===== config.mk =====
export PLATFORM = ihp-sg13g2
export DESIGN_NAME = uart_tx_param
export DESIGN_NICKNAME = d
export VERILOG_FILES = /design/src/rtl/uart_tx_param.sv
export SDC_FILE = /design/constraint.sdc
export NUM_CORES = 1
export LEC_CHECK = 0
export BUFFER_PORTS_ARGS = -buffer_cell sg13g2_buf_2
export CAP_MARGIN = 10
export CORE_MARGIN = 20
export CORE_UTILIZATION = 42
export CTS_BUF_LIST = sg13g2_buf_8 sg13g2_buf_16
export DETAILED_ROUTE_END_ITERATION = 8
export HOLD_SLACK_MARGIN = 0.06
export PLACE_DENSITY = 0.63
export SYNTH_ARGS = -nofsm -noshare
export SYNTH_HDL_FRONTEND = slang
export SYNTH_SLANG_ARGS = --single-unit

===== constraint.sdc =====
create_clock -name clk -period 1.55 [get_ports clk]
set_input_delay 0.31 -clock clk [delete_from_list [all_inputs] [get_ports clk]]
set_output_delay 0.31 -clock clk [all_outputs]
set_load 0.005 [all_outputs]

===== src/rtl/uart_tx_param.sv =====
// uart_tx_param: parametrised UART transmitter behind a small input FIFO.
// Queued words are serialised back-to-back, LSB first. Each frame is a start bit (0),
// DATA_BITS data bits, an optional parity bit and STOP_BITS stop bits (1).
//
// Ports:
//   clk        in   system clock, rising edge
//   rst_n      in   asynchronous active-low reset
//   s_data     in   word to transmit
//   s_valid    in   s_data valid
//   s_ready    out  FIFO can accept (transfer on s_valid && s_ready)
//   tx         out  UART line, idle high, registered
//   busy       out  frame on the line or FIFO non-empty
//   tx_done    out  one-cycle pulse at the end of each frame
//   fifo_count out  current FIFO occupancy
module uart_tx_param #(
  parameter int unsigned CLK_FREQ   = 50000000,
  parameter int unsigned BAUD_RATE  = 115200,
  parameter int unsigned DATA_BITS  = 8,
  parameter int unsigned PARITY     = 0,
  parameter int unsigned STOP_BITS  = 1,
  parameter int unsigned FIFO_DEPTH = 4
) (
  input  logic                        clk,
  input  logic                        rst_n,
  input  logic [DATA_BITS-1:0]        s_data,
  input  logic                        s_valid,
  output logic                        s_ready,
  output logic                        tx,
  output logic                        busy,
  output logic                        tx_done,
  output logic [$clog2(FIFO_DEPTH):0] fifo_count
);

  localparam int unsigned CLKS_PER_BIT = CLK_FREQ / BAUD_RATE;
  localparam int unsigned CNT_W        = $clog2(CLKS_PER_BIT);
  localparam int unsigned PTR_W        = $clog2(FIFO_DEPTH);
  localparam int unsigned COUNT_W      = PTR_W + 1;
  localparam int unsigned BIT_W        = $clog2(DATA_BITS + 1);

  localparam logic [CNT_W-1:0]   CLK_LAST  = CNT_W'(CLKS_PER_BIT - 1);
  localparam logic [BIT_W-1:0]   DATA_LAST = BIT_W'(DATA_BITS - 1);
  localparam logic [BIT_W-1:0]   STOP_LAST = BIT_W'(STOP_BITS - 1);
  localparam logic [COUNT_W-1:0] DEPTH_L   = COUNT_W'(FIFO_DEPTH);

  if (CLKS_PER_BIT < 2 || DATA_BITS < 5 || DATA_BITS > 9 || PARITY > 2 ||
      STOP_BITS < 1 || STOP_BITS > 2 || FIFO_DEPTH < 2 ||
      (FIFO_DEPTH & (FIFO_DEPTH - 1)) != 0) begin : g_param_check
    $error("uart_tx_param: illegal parameter combination");
  end

  typedef enum logic [2:0] {StIdle, StStart, StData, StParity, StStop} state_e;

  // ---------------------------------------------------------------- input FIFO
  logic [DATA_BITS-1:0] r_mem [FIFO_DEPTH];
  logic [PTR_W-1:0]     r_wr_ptr, r_rd_ptr;
  logic [COUNT_W-1:0]   r_count;
  logic                 w_push, w_pop, w_fifo_nempty;

  assign s_ready       = (r_count < DEPTH_L);
  assign w_push        = s_valid && s_ready;
  assign w_fifo_nempty = (r_count != '0);
  assign fifo_count    = r_count;

  always_ff @(posedge clk) begin
    if (w_push) r_mem[r_wr_ptr] <= s_data;
  end

  always_ff @(posedge clk or negedge rst_n) begin
    if (!rst_n) begin
      r_wr_ptr <= '0;
      r_rd_ptr <= '0;
      r_count  <= '0;
    end else begin
      if (w_push) r_wr_ptr <= r_wr_ptr + PTR_W'(1);
      if (w_pop)  r_rd_ptr <= r_rd_ptr + PTR_W'(1);
      case ({w_push, w_pop})
        2'b10:   r_count <= r_count + COUNT_W'(1);
        2'b01:   r_count <= r_count - COUNT_W'(1);
        default: r_count <= r_count;
      endcase
    end
  end

  // ---------------------------------------------------------------- transmitter
  state_e               r_state, w_state_d;
  logic [CNT_W-1:0]     r_clk_cnt, w_clk_cnt_d;
  logic [BIT_W-1:0]     r_bit_cnt, w_bit_cnt_d;
  logic [DATA_BITS-1:0] r_shift, w_shift_d;
  logic                 r_parity, w_parity_d;
  logic                 r_tx, w_tx_d;
  logic                 r_done, w_done_d;
  logic                 w_bit_end, w_frame_end;

  assign w_bit_end   = (r_clk_cnt == CLK_LAST);
  assign w_frame_end = (r_state == StStop) && w_bit_end && (r_bit_cnt == STOP_LAST);
  // Popping at the last stop-bit edge lets the next start bit follow with no idle gap.
  assign w_pop       = w_fifo_nempty && ((r_state == StIdle) || w_frame_end);

  always_ff @(posedge clk or negedge rst_n) begin
    if (!rst_n) begin
      r_state   <= StIdle;
      r_clk_cnt <= '0;
      r_bit_cnt <= '0;
      r_shift   <= '0;
      r_parity  <= 1'b0;
      r_tx      <= 1'b1;
      r_done    <= 1'b0;
    end else begin
      r_state   <= w_state_d;
      r_clk_cnt <= w_clk_cnt_d;
      r_bit_cnt <= w_bit_cnt_d;
      r_shift   <= w_shift_d;
      r_parity  <= w_parity_d;
      r_tx      <= w_tx_d;
      r_done    <= w_done_d;
    end
  end

  always_comb begin
    w_state_d = r_state;
    case (r_state)
      StIdle:   if (w_fifo_nempty) w_state_d = StStart;
      StStart:  if (w_bit_end) w_state_d = StData;
      StData:   if (w_bit_end && (r_bit_cnt == DATA_LAST)) begin
                  w_state_d = (PARITY != 0) ? StParity : StStop;
                end
      StParity: if (w_bit_end) w_state_d = StStop;
      StStop:   if (w_frame_end) w_state_d = w_fifo_nempty ? StStart : StIdle;
      default:  w_state_d = StIdle;
    endcase
  end

  always_comb begin
    w_clk_cnt_d = r_clk_cnt + CNT_W'(1);
    w_bit_cnt_d = r_bit_cnt;
    w_shift_d   = r_shift;
    w_parity_d  = r_parity;
    w_done_d    = w_frame_end;

    if ((r_state == StIdle) || w_bit_end) w_clk_cnt_d = '0;
    if (w_bit_end && ((r_state == StData) || (r_state == StStop))) begin
      w_bit_cnt_d = r_bit_cnt + BIT_W'(1);
    end
    if (w_state_d != r_state) w_bit_cnt_d = '0;

    if (w_pop) begin
      w_shift_d  = r_mem[r_rd_ptr];
      w_parity_d = (^r_mem[r_rd_ptr]) ^ (PARITY == 1);
    end else if ((r_state == StData) && w_bit_end) begin
      w_shift_d = r_shift >> 1;
    end

    // Line level for the bit that starts on the coming edge.
    case (w_state_d)
      StStart:  w_tx_d = 1'b0;
      StData:   w_tx_d = w_shift_d[0];
      StParity: w_tx_d = r_parity;
      default:  w_tx_d = 1'b1;
    endcase
  end

  assign tx      = r_tx;
  assign tx_done = r_done;
  assign busy    = (r_state != StIdle) || w_fifo_nempty;

endmodule


==> results.yml, run 1 <==
route:
  drcViolationCount: 0
  routed-wl-metal4_um: 195
  vias: 2060
  wl_per_cell_um: 23.6
  wirelength_um: 8320
  top_layer_used: "Metal4"
  wl_metal2_um: 4470
  routed-wl-metal3_um: 3650
  dr.first_iter.drc_count: 58
  drt_pass1_iterations: 4
  via_per_inst: 5.84
  ant_nets: 0
cts:
  cts.repair.resized: 0
  cts_hold_buf: 0
  htree_levels: 4
  cts.sinks: 66
  cts_tree: "done"
  insertion_delay_ns: 0.30
  cts_buffer_depth: 2
  cts-buffers-inserted: 17
  cts-root-buf: "buf_8"
  clkTransAtPathRegs_ns: 0.03
  post_cts.repair.setup_buffers: 0
pwr:
  clkPwrFrac: 0.476
  switchingPower_uw: 677
  internal_power_mw: 3.93
  switching_share: 0.147
  vdd_drop_max_mv: 5.42
  p_per_area_mw_per_mm2: 658
  power.share.combinational: 0.014
  leakagePower_nw: 433
  p_seq_frac: 0.509
timing:
  tns_ns: 0
  slew_headroom: 0.884
  hold_viol: 0
  rsz0062_at_grt: "no"
  worst_pin_slew_ns: 0.291
  setup_viol: 0
  period_needed_ns: 1.39
  fin_skew_ns: 0.0119
  finalCritPeriodShare: 0.895
  fmax_mhz: 721
  slew_viol_final: 0
  drv_fanout: 1
  timing.hold.ws_ns: 0.230
global_route:
  grt_pass1_wl_um: 13800
  antenna_found_initial: 0
  grt-ovfl-total: 0
  grt_start_max_net_pins: 17
  track_usage: 0.0520
  grt_pass1_vias: 2252
worst_setup_path:
  critPathKind: "flop to flop"
  cp_common_cell: "mux2_1"
  worstPathArrival_ns: 1.57
  startpoint_type: "flop"
  max_stage_delay_ns: 0.26
  path_max_fanout: 8
  cp.required_ns: 1.73
  reg2reg_slack_ns: 0.16
  endpoint_kind: "flop"
  cp_slowest_cell: "or4_2"
  cp_cell_sequence: "nand3b_1 > or4_2 > or2_1 > nor2_2 > mux2_1 > mux2_1"
floorplan:
  core_region_area_mm2: 0.0132
  num_tap_cells: 0
  dieWidth_um: 157
  pin_count: 18
  rows: 30
  start_util: 0.435
  die_y_um: 157
  die_area_mm2: 0.0246
logic_synthesis:
  synth_top_cell_by_area: "dfrbpq_1"
  synth_area_leaders: "dfrbpq_1 56%, mux2_1 11%, mux4_1 5.3%"
  synth_top_area_frac: 0.565
  ys_types: 35
  ys_ff_latch: 66
  netlist_top_cells_count: "66 x dfrbpq_1, 36 x mux2_1, 23 x nor2_1, 17 x xnor2_1, 15 x inv_1"
  yosysWarnings: 1
  synth-seq-area-share: 0.565
  synth_cells: 263
  synth_ff_type: "dfrbpq_1"
  netlist_area_mm2: 0.00572
  synth_area_per_cell_um2: 21.8
  synth.most_common_cell: "dfrbpq_1"
place:
  port_buffers: 17
  place_hpwl_um: 5910
  gp_congestion: 0.471
final_layout:
  antenna_cells: 0
  syn_to_final_growth_pct: 22.3
  nets: 352
  drive_gt1_frac: 0.139
status:
  outcome: "finished, violations left"
  violations: "max-fanout violations"
min_path:
  hold_class: "primary input to flop"
run:
  maxCapViolCount: 0
sequential cells by signal (all words and copies together), names as in the netlist:
name	cells
r_rd_ptr	2
r_wr_ptr	2
r_parity	1
tx	1
fifo_count	3
r_clk_cnt	9
r_shift	8
tx_done	1
r_state	3
r_bit_cnt	4
r_mem	32
logic make-up (layout without fill, tap and decap cells):
group | Yosys count | in the layout | synth area share
xor gates and xnor gates | 26 | 26 | 0.0659
DFF | 66 | 66 | 0.565
muxes | 44 | 44 | 0.167
AOI/OAI and AO/OA | 30 | 30 | 0.0516
and+or+nand+nor | 72 | 72 | 0.117
buffers and inverters | 24 | 83 | 0.0317
other | 1 | 32 | 0.00127
area by class of cell:
type	count	area, um2
sequential	66	3230
timing repair buffer	37	323
fill	700	6170
tie	32	232
clock buffer	17	749
clock inverter	14	76.2
inverter	15	81.6
multi-input combinational	172	2300
power groups by stage:
| stage | sequential [mW] | combinational (mW) | clock, mW |
|---|---|---|---|
| floorplan | 2.36 | 0.0331 | 0 |
| global placement | 2.36 | 0.0644 | 0 |
| detailed placement | 2.36 | 0.0659 | 0 |
| CTS | 2.34 | 0.0664 | 2.23 |
| global route | 2.35 | 0.0766 | 2.30 |
| finish | 2.34 | 0.0662 | 2.19 |
path summary, 6_finish.rpt:
check	depth (start not counted)	start	endpoint
worst min-delay path	2	s_data[1]	r_mem[1][1]
min in group asynchronous	1	rst_n	r_state[1]
worst max register to register	6	r_clk_cnt[0]	r_shift[0]
worst min register to register	2	r_shift[6]	r_shift[6]
max in group asynchronous	2	rst_n	fifo_count[0]
worst max-delay path	6	r_clk_cnt[0]	r_shift[0]
stage by stage:
| stage | setup slack [ns] | utilization | area [um2] | std cells | power [mW] |
|---|---|---|---|---|---|
| floorplan | 0.214 | - | 5950 | 294 | 2.39 |
| global placement | 0.190 | 0.469 | 6170 | 322 | 2.43 |
| detailed placement | 0.163 | 0.469 | 6170 | 322 | 2.43 |
| CTS | 0.164 | 0.531 | 7000 | 353 | 4.64 |
| global route | 0.0351 | 0.531 | 7000 | 353 | 4.73 |
| finish | 0.162 | 0.531 | 7000 | 353 | 4.60 |
cell usage in the layout (no fill, tap or decap), types with 2 or more instances in the layout:
| cell | netlist | layout |
|---|---|---|
| a21oi_1 | 6 | 6 |
| a22oi_1 | 8 | 8 |
| and2_1 | 2 | 2 |
| and3_1 | 2 | 2 |
| buf_1 | 6 | 15 |
| buf_16 | 0 | 16 |
| buf_2 | 1 | 21 |
| buf_8 | 2 | 2 |
| dfrbpq_1 | 66 | 66 |
| inv_1 | 15 | 29 |
| mux2_1 | 36 | 36 |
| mux4_1 | 8 | 8 |
| nand2_1 | 11 | 11 |
| nand2b_1 | 3 | 3 |
| nand3_1 | 6 | 6 |
| nor2_1 | 23 | 23 |
| nor3_1 | 5 | 5 |
| nor3_2 | 3 | 3 |
| nor4_1 | 2 | 2 |
| o21ai_1 | 14 | 14 |
| or2_1 | 4 | 4 |
| or3_1 | 2 | 2 |
| tiehi | 1 | 32 |
| xnor2_1 | 17 | 17 |
| xor2_1 | 9 | 9 |
critical path, delay by kind of cell (launching register included):
kind             cells  cell delay, ns
and+or+nand+nor      4            0.75
muxes                2            0.31
DFF                  1            0.23
metal layers:
layer   vias up  GRT usage
Metal1     1112          -
Metal2      925      0.127
Metal3       23     0.0856
Metal4        0          0
Metal5        -          0
No activity file was read; power rests on OpenSTA's default activity.
==> run 2, diff against run 1 <==
- HOLD_SLACK_MARGIN: 0.06 -> 0.12
- SLEW_MARGIN: unset -> 20
- clock period: 1.55 -> 1.6 ns (I/O delays scaled with it)
==> run 2 against run 1 <==
The run still ends with max-fanout violations unresolved. Sequential power down 3%. Non-clock buffer count down 3. Sequential share of layout area up 0.14 points.
==> results.yml, run 2 (same netlist as run 1, synthesis figures left out) <==
worst_setup_path:
  worstPathArrival_ns: 1.57
  reg2reg_from: "r_clk_cnt[0]"
  endpoint_kind: "flop"
  r2r_end: "r_shift[6]"
  startpoint: "r_clk_cnt[0]"
  path_max_fanout: 7
  crit_end: "r_shift[6]"
  rr_worst_depth: 7
  critPathKind: "flop to flop"
  startpoint_type: "flop"
  reg2reg_slack_ns: 0.19
  cp.required_ns: 1.75
timing:
  hold_viol: 0
  setup_viol: 0
  fmax_mhz: 707
  drv_fanout: 1
  slew_headroom: 0.884
  rsz0062_at_grt: "no"
  timing.hold.ws_ns: 0.243
  worst_pin_slew_ns: 0.292
  finalCritPeriodShare: 0.884
  fin_skew_ns: 0.00362
  tns_ns: 0
  slew_viol_final: 0
  period_needed_ns: 1.41
final_layout:
  final_cell_mix: "66 x dfrbpq_1, 36 x mux2_1, 32 x tiehi"
  largest_registers: "r_mem (32), r_clk_cnt (9), r_shift (8)"
  antenna_cells: 0
  drive_gt1_frac: 0.140
  nets: 349
  final_cell_count_no_fill: 350
  largest_reg_flops: 32
  max_flop_register: "r_mem"
  nFillCells: 683
  multiInputGateArea_mm2: 0.00230
  syn_to_final_growth_pct: 21.9
  seq_area_mm2: 0.00323
  layout_commonest_cell: "dfrbpq_1"
pwr:
  power_mw: 4.46
  vdd_drop_max_mv: 4.04
  leakagePower_nw: 438
  p_per_area_mw_per_mm2: 640
cts:
  cts-buffers-inserted: 17
  post_cts.repair.setup_buffers: 0
  htree_levels: 4
  clkTransAtPathRegs_ns: 0.03
  cts_buffer_depth: 2
  cts_tree: "done"
  cts.sinks: 66
  cts_hold_buf: 0
  cts-root-buf: "buf_8"
  insertion_delay_ns: 0.29
  cts.repair.resized: 0
route:
  wirelength_um: 8290
  dr.first_iter.drc_count: 71
  drcViolationCount: 0
  vias: 2061
  via_per_inst: 5.89
  drt_pass1_iterations: 4
  wl_per_cell_um: 23.7
  ant_nets: 0
place:
  place_hpwl_um: 5880
  port_buffers: 17
  gp_congestion: 0.471
  dp_cells: 319
run:
  maxCapViolCount: 0
floorplan:
  num_tap_cells: 0
  die_area_mm2: 0.0246
  rows: 30
  start_util: 0.435
  dieWidth_um: 157
  core_region_area_mm2: 0.0132
  pin_count: 18
  die_y_um: 157
global_route:
  antenna_found_initial: 0
  grt_pass1_vias: 2182
  grt_pass1_wl_um: 13500
  grt_start_max_net_pins: 17
  track_usage: 0.0502
  grt-ovfl-total: 0
min_path:
  min-delay-start: "s_data[5]"
  hold_class: "primary input to flop"
status:
  outcome: "finished, violations left"
  violations: "max-fanout violations"
## run 2: worst min-delay path by stage
stage | end | slack [ns] | depth (start not counted)
floorplan | r_shift[2] | 0.28 | 2
detailed placement | r_shift[2] | 0.29 | 2
global route | r_mem[1][6] | 0.23 | 2
global placement | r_shift[5] | 0.29 | 2
CTS | r_mem[0][5] | 0.23 | 2
finish | r_mem[0][5] | 0.24 | 2
## run 2: through the flow
stage | cell area, um2 | util | setup slack (ns)
finish | 6980 | 0.530 | 0.186
floorplan | 5950 | - | 0.264
global route | 6980 | 0.530 | 0.0286
detailed placement | 6150 | 0.467 | 0.182
CTS | 6980 | 0.530 | 0.173
global placement | 6150 | 0.467 | 0.230
## run 2: cell type report
cell class	count	area share
multi-input combinational	172	0.330
sequential	66	0.463
inverter	15	0.0117
tie	32	0.0333
timing repair buffer	34	0.0432
clock inverter	14	0.0109
clock buffer	17	0.107
## run 2: per-layer routing
layer | wire length, um | global-route usage
Metal2 | 4510 | 0.124
Metal3 | 3630 | 0.0809
Metal4 | 143 | 0.000568
Metal5 | 0 | 0
## run 2: critical path, stage by stage, from the launching register on
cell	delay, ns
dfrbpq_1	0.25
nand3b_1	0.17
nor4_2	0.17
a21oi_2	0.13
nor3_2	0.22
buf_1	0.20
a22oi_1	0.08
o21ai_1	0.06
## run 2: power by group
part	internal, mW	total (mW)	switching, mW
logic	0.0282	0.0635	0.0353
clock network	1.52	2.13	0.609
registers	2.26	2.27	0.0167
==> run 3, diff against run 2 <==
- RECOVER_POWER: unset -> 25
==> run 3 against run 2 <==
The flow still finishes with violations (max-fanout violations). Die area unchanged. Flip-flop and latch count unchanged. Register-to-register slack about the same. Critical path depth unchanged. Non-clock buffer count unchanged. Utilization about the same. Wire length increased by 0.17%. Clock power about the same. Sequential share of layout area about the same. Maximum frequency about the same. Via count increased by 0.15%. Sequential power about the same.
==> results.yml, run 3 (same netlist as run 1, synthesis figures left out) <==
global_route:
  antenna_found_initial: 0
  track_usage: 0.0502
  grt-ovfl-total: 0
  grt_start_max_net_pins: 17
  grt_pass1_wl_um: 13500
  grt_pass1_vias: 2182
min_path:
  min_path_cells: 2
  hold_class: "primary input to flop"
  min-delay-start: "s_data[5]"
  worstHoldEndpoint: "r_mem[0][5]"
floorplan:
  num_tap_cells: 0
  die_y_um: 157
  rows: 30
  core_region_area_mm2: 0.0132
  die_area_mm2: 0.0246
  start_util: 0.435
  pin_count: 18
  dieWidth_um: 157
timing:
  slew_headroom: 0.884
  fin_skew_ns: 0.00363
  period_needed_ns: 1.41
  hold_viol: 0
  drv_fanout: 1
  slew_viol_final: 0
  fmax_mhz: 708
  worst_pin_slew_ns: 0.292
  layout_setup_ws_ns: 0.187
  finalCritPeriodShare: 0.883
  rsz0062_at_grt: "no"
  tns_ns: 0
  setup_viol: 0
worst_setup_path:
  critPathKind: "flop to flop"
  path_max_fanout: 7
  startpoint_type: "flop"
  worstPathArrival_ns: 1.57
  endpoint_kind: "flop"
  reg2reg_slack_ns: 0.19
  cp.required_ns: 1.75
  startpoint: "r_clk_cnt[0]"
  reg2reg_from: "r_clk_cnt[0]"
  rr_worst_depth: 7
  r2r_end: "r_shift[6]"
pwr:
  p_per_area_mw_per_mm2: 640
  leakagePower_nw: 438
  power_mw: 4.46
  vdd_drop_max_mv: 4.03
route:
  via_per_inst: 5.90
  drt_pass1_iterations: 4
  ant_nets: 0
  drcViolationCount: 0
  dr.first_iter.drc_count: 72
  wl_per_cell_um: 23.7
  vias: 2064
  wirelength_um: 8300
cts:
  cts-root-buf: "buf_8"
  htree_levels: 4
  cts.sinks: 66
  cts_buffer_depth: 2
  cts-buffers-inserted: 17
  post_cts.repair.setup_buffers: 0
  insertion_delay_ns: 0.29
  cts_hold_buf: 0
  clkTransAtPathRegs_ns: 0.03
  cts_tree: "done"
  cts.repair.resized: 0
final_layout:
  layout_commonest_cell: "dfrbpq_1"
  largest_registers: "r_mem (32), r_clk_cnt (9), r_shift (8)"
  drive_gt1_frac: 0.137
  syn_to_final_growth_pct: 21.8
  final_cell_mix: "66 x dfrbpq_1, 36 x mux2_1, 32 x tiehi"
  largest_reg_flops: 32
  nFillCells: 682
  nets: 349
  max_flop_register: "r_mem"
  final_cell_count_no_fill: 350
  antenna_cells: 0
status:
  violations: "max-fanout violations"
  outcome: "finished, violations left"
run:
  maxCapViolCount: 0
place:
  place_hpwl_um: 5880
  dp_slack_ns: 0.182
  port_buffers: 17
  dp_cells: 319
  gp_congestion: 0.471
run 3: cell types whose count changed in the layout (fill, tap and decap cells not counted):
cell   change
buf_1      +1
buf_2      -1
run 3: cell type report:
| class | instances | area [um2] | area share |
|---|---|---|---|
| clock buffers | 17 | 749 | 0.107 |
| tie cells | 32 | 232 | 0.0333 |
| repair buffers | 34 | 299 | 0.0429 |
| inverters | 15 | 81.6 | 0.0117 |
| multi-input cells | 172 | 2300 | 0.330 |
| clock inverters | 14 | 76.2 | 0.0109 |
| flip-flops and latches | 66 | 3230 | 0.464 |
run 3: per-stage QoR:
stage          hold WS (ns)  instance area, um2  utilization
3_3_place_gp          0.293                6150        0.467
6_report              0.243                6970        0.529
2_1_floorplan         0.277                5950            -
3_5_place_dp          0.292                6150        0.467
4_1_cts               0.228                6980        0.530
5_1_grt               0.232                6970        0.529
run 3: metal layers:
layer   track usage  vias up  wire, um
Metal5            0        -         0
Metal4     0.000568        0       144
Metal3       0.0809       36      3630
Metal2        0.124      922      4520
Metal1            -     1106         -
run 3: worst max-delay path by stage:
| stage | to | slack, ns | depth (start not counted) |
|---|---|---|---|
| 2_1_floorplan | r_shift[3] | 0.26 | 7 |
| 3_3_place_gp | r_rd_ptr[1] | 0.23 | 7 |
| 3_5_place_dp | r_rd_ptr[1] | 0.18 | 7 |
| 4_1_cts | r_rd_ptr[1] | 0.17 | 7 |
| 5_1_grt | r_shift[6] | 0.03 | 7 |
| 6_report | r_shift[6] | 0.19 | 7 |
run 3: worst max-delay path, stage by stage, from the launching register on:
cell	delay [ns]
dfrbpq_1	0.25
nand3b_1	0.17
nor4_2	0.17
a21oi_2	0.13
nor3_2	0.22
buf_1	0.20
a22oi_1	0.08
o21ai_1	0.06
run 3: report_power, final:
group / switching [mW] / internal (mW)
sequential: 0.0167 / 2.26
clock: 0.608 / 1.52
combinational: 0.0353 / 0.0279
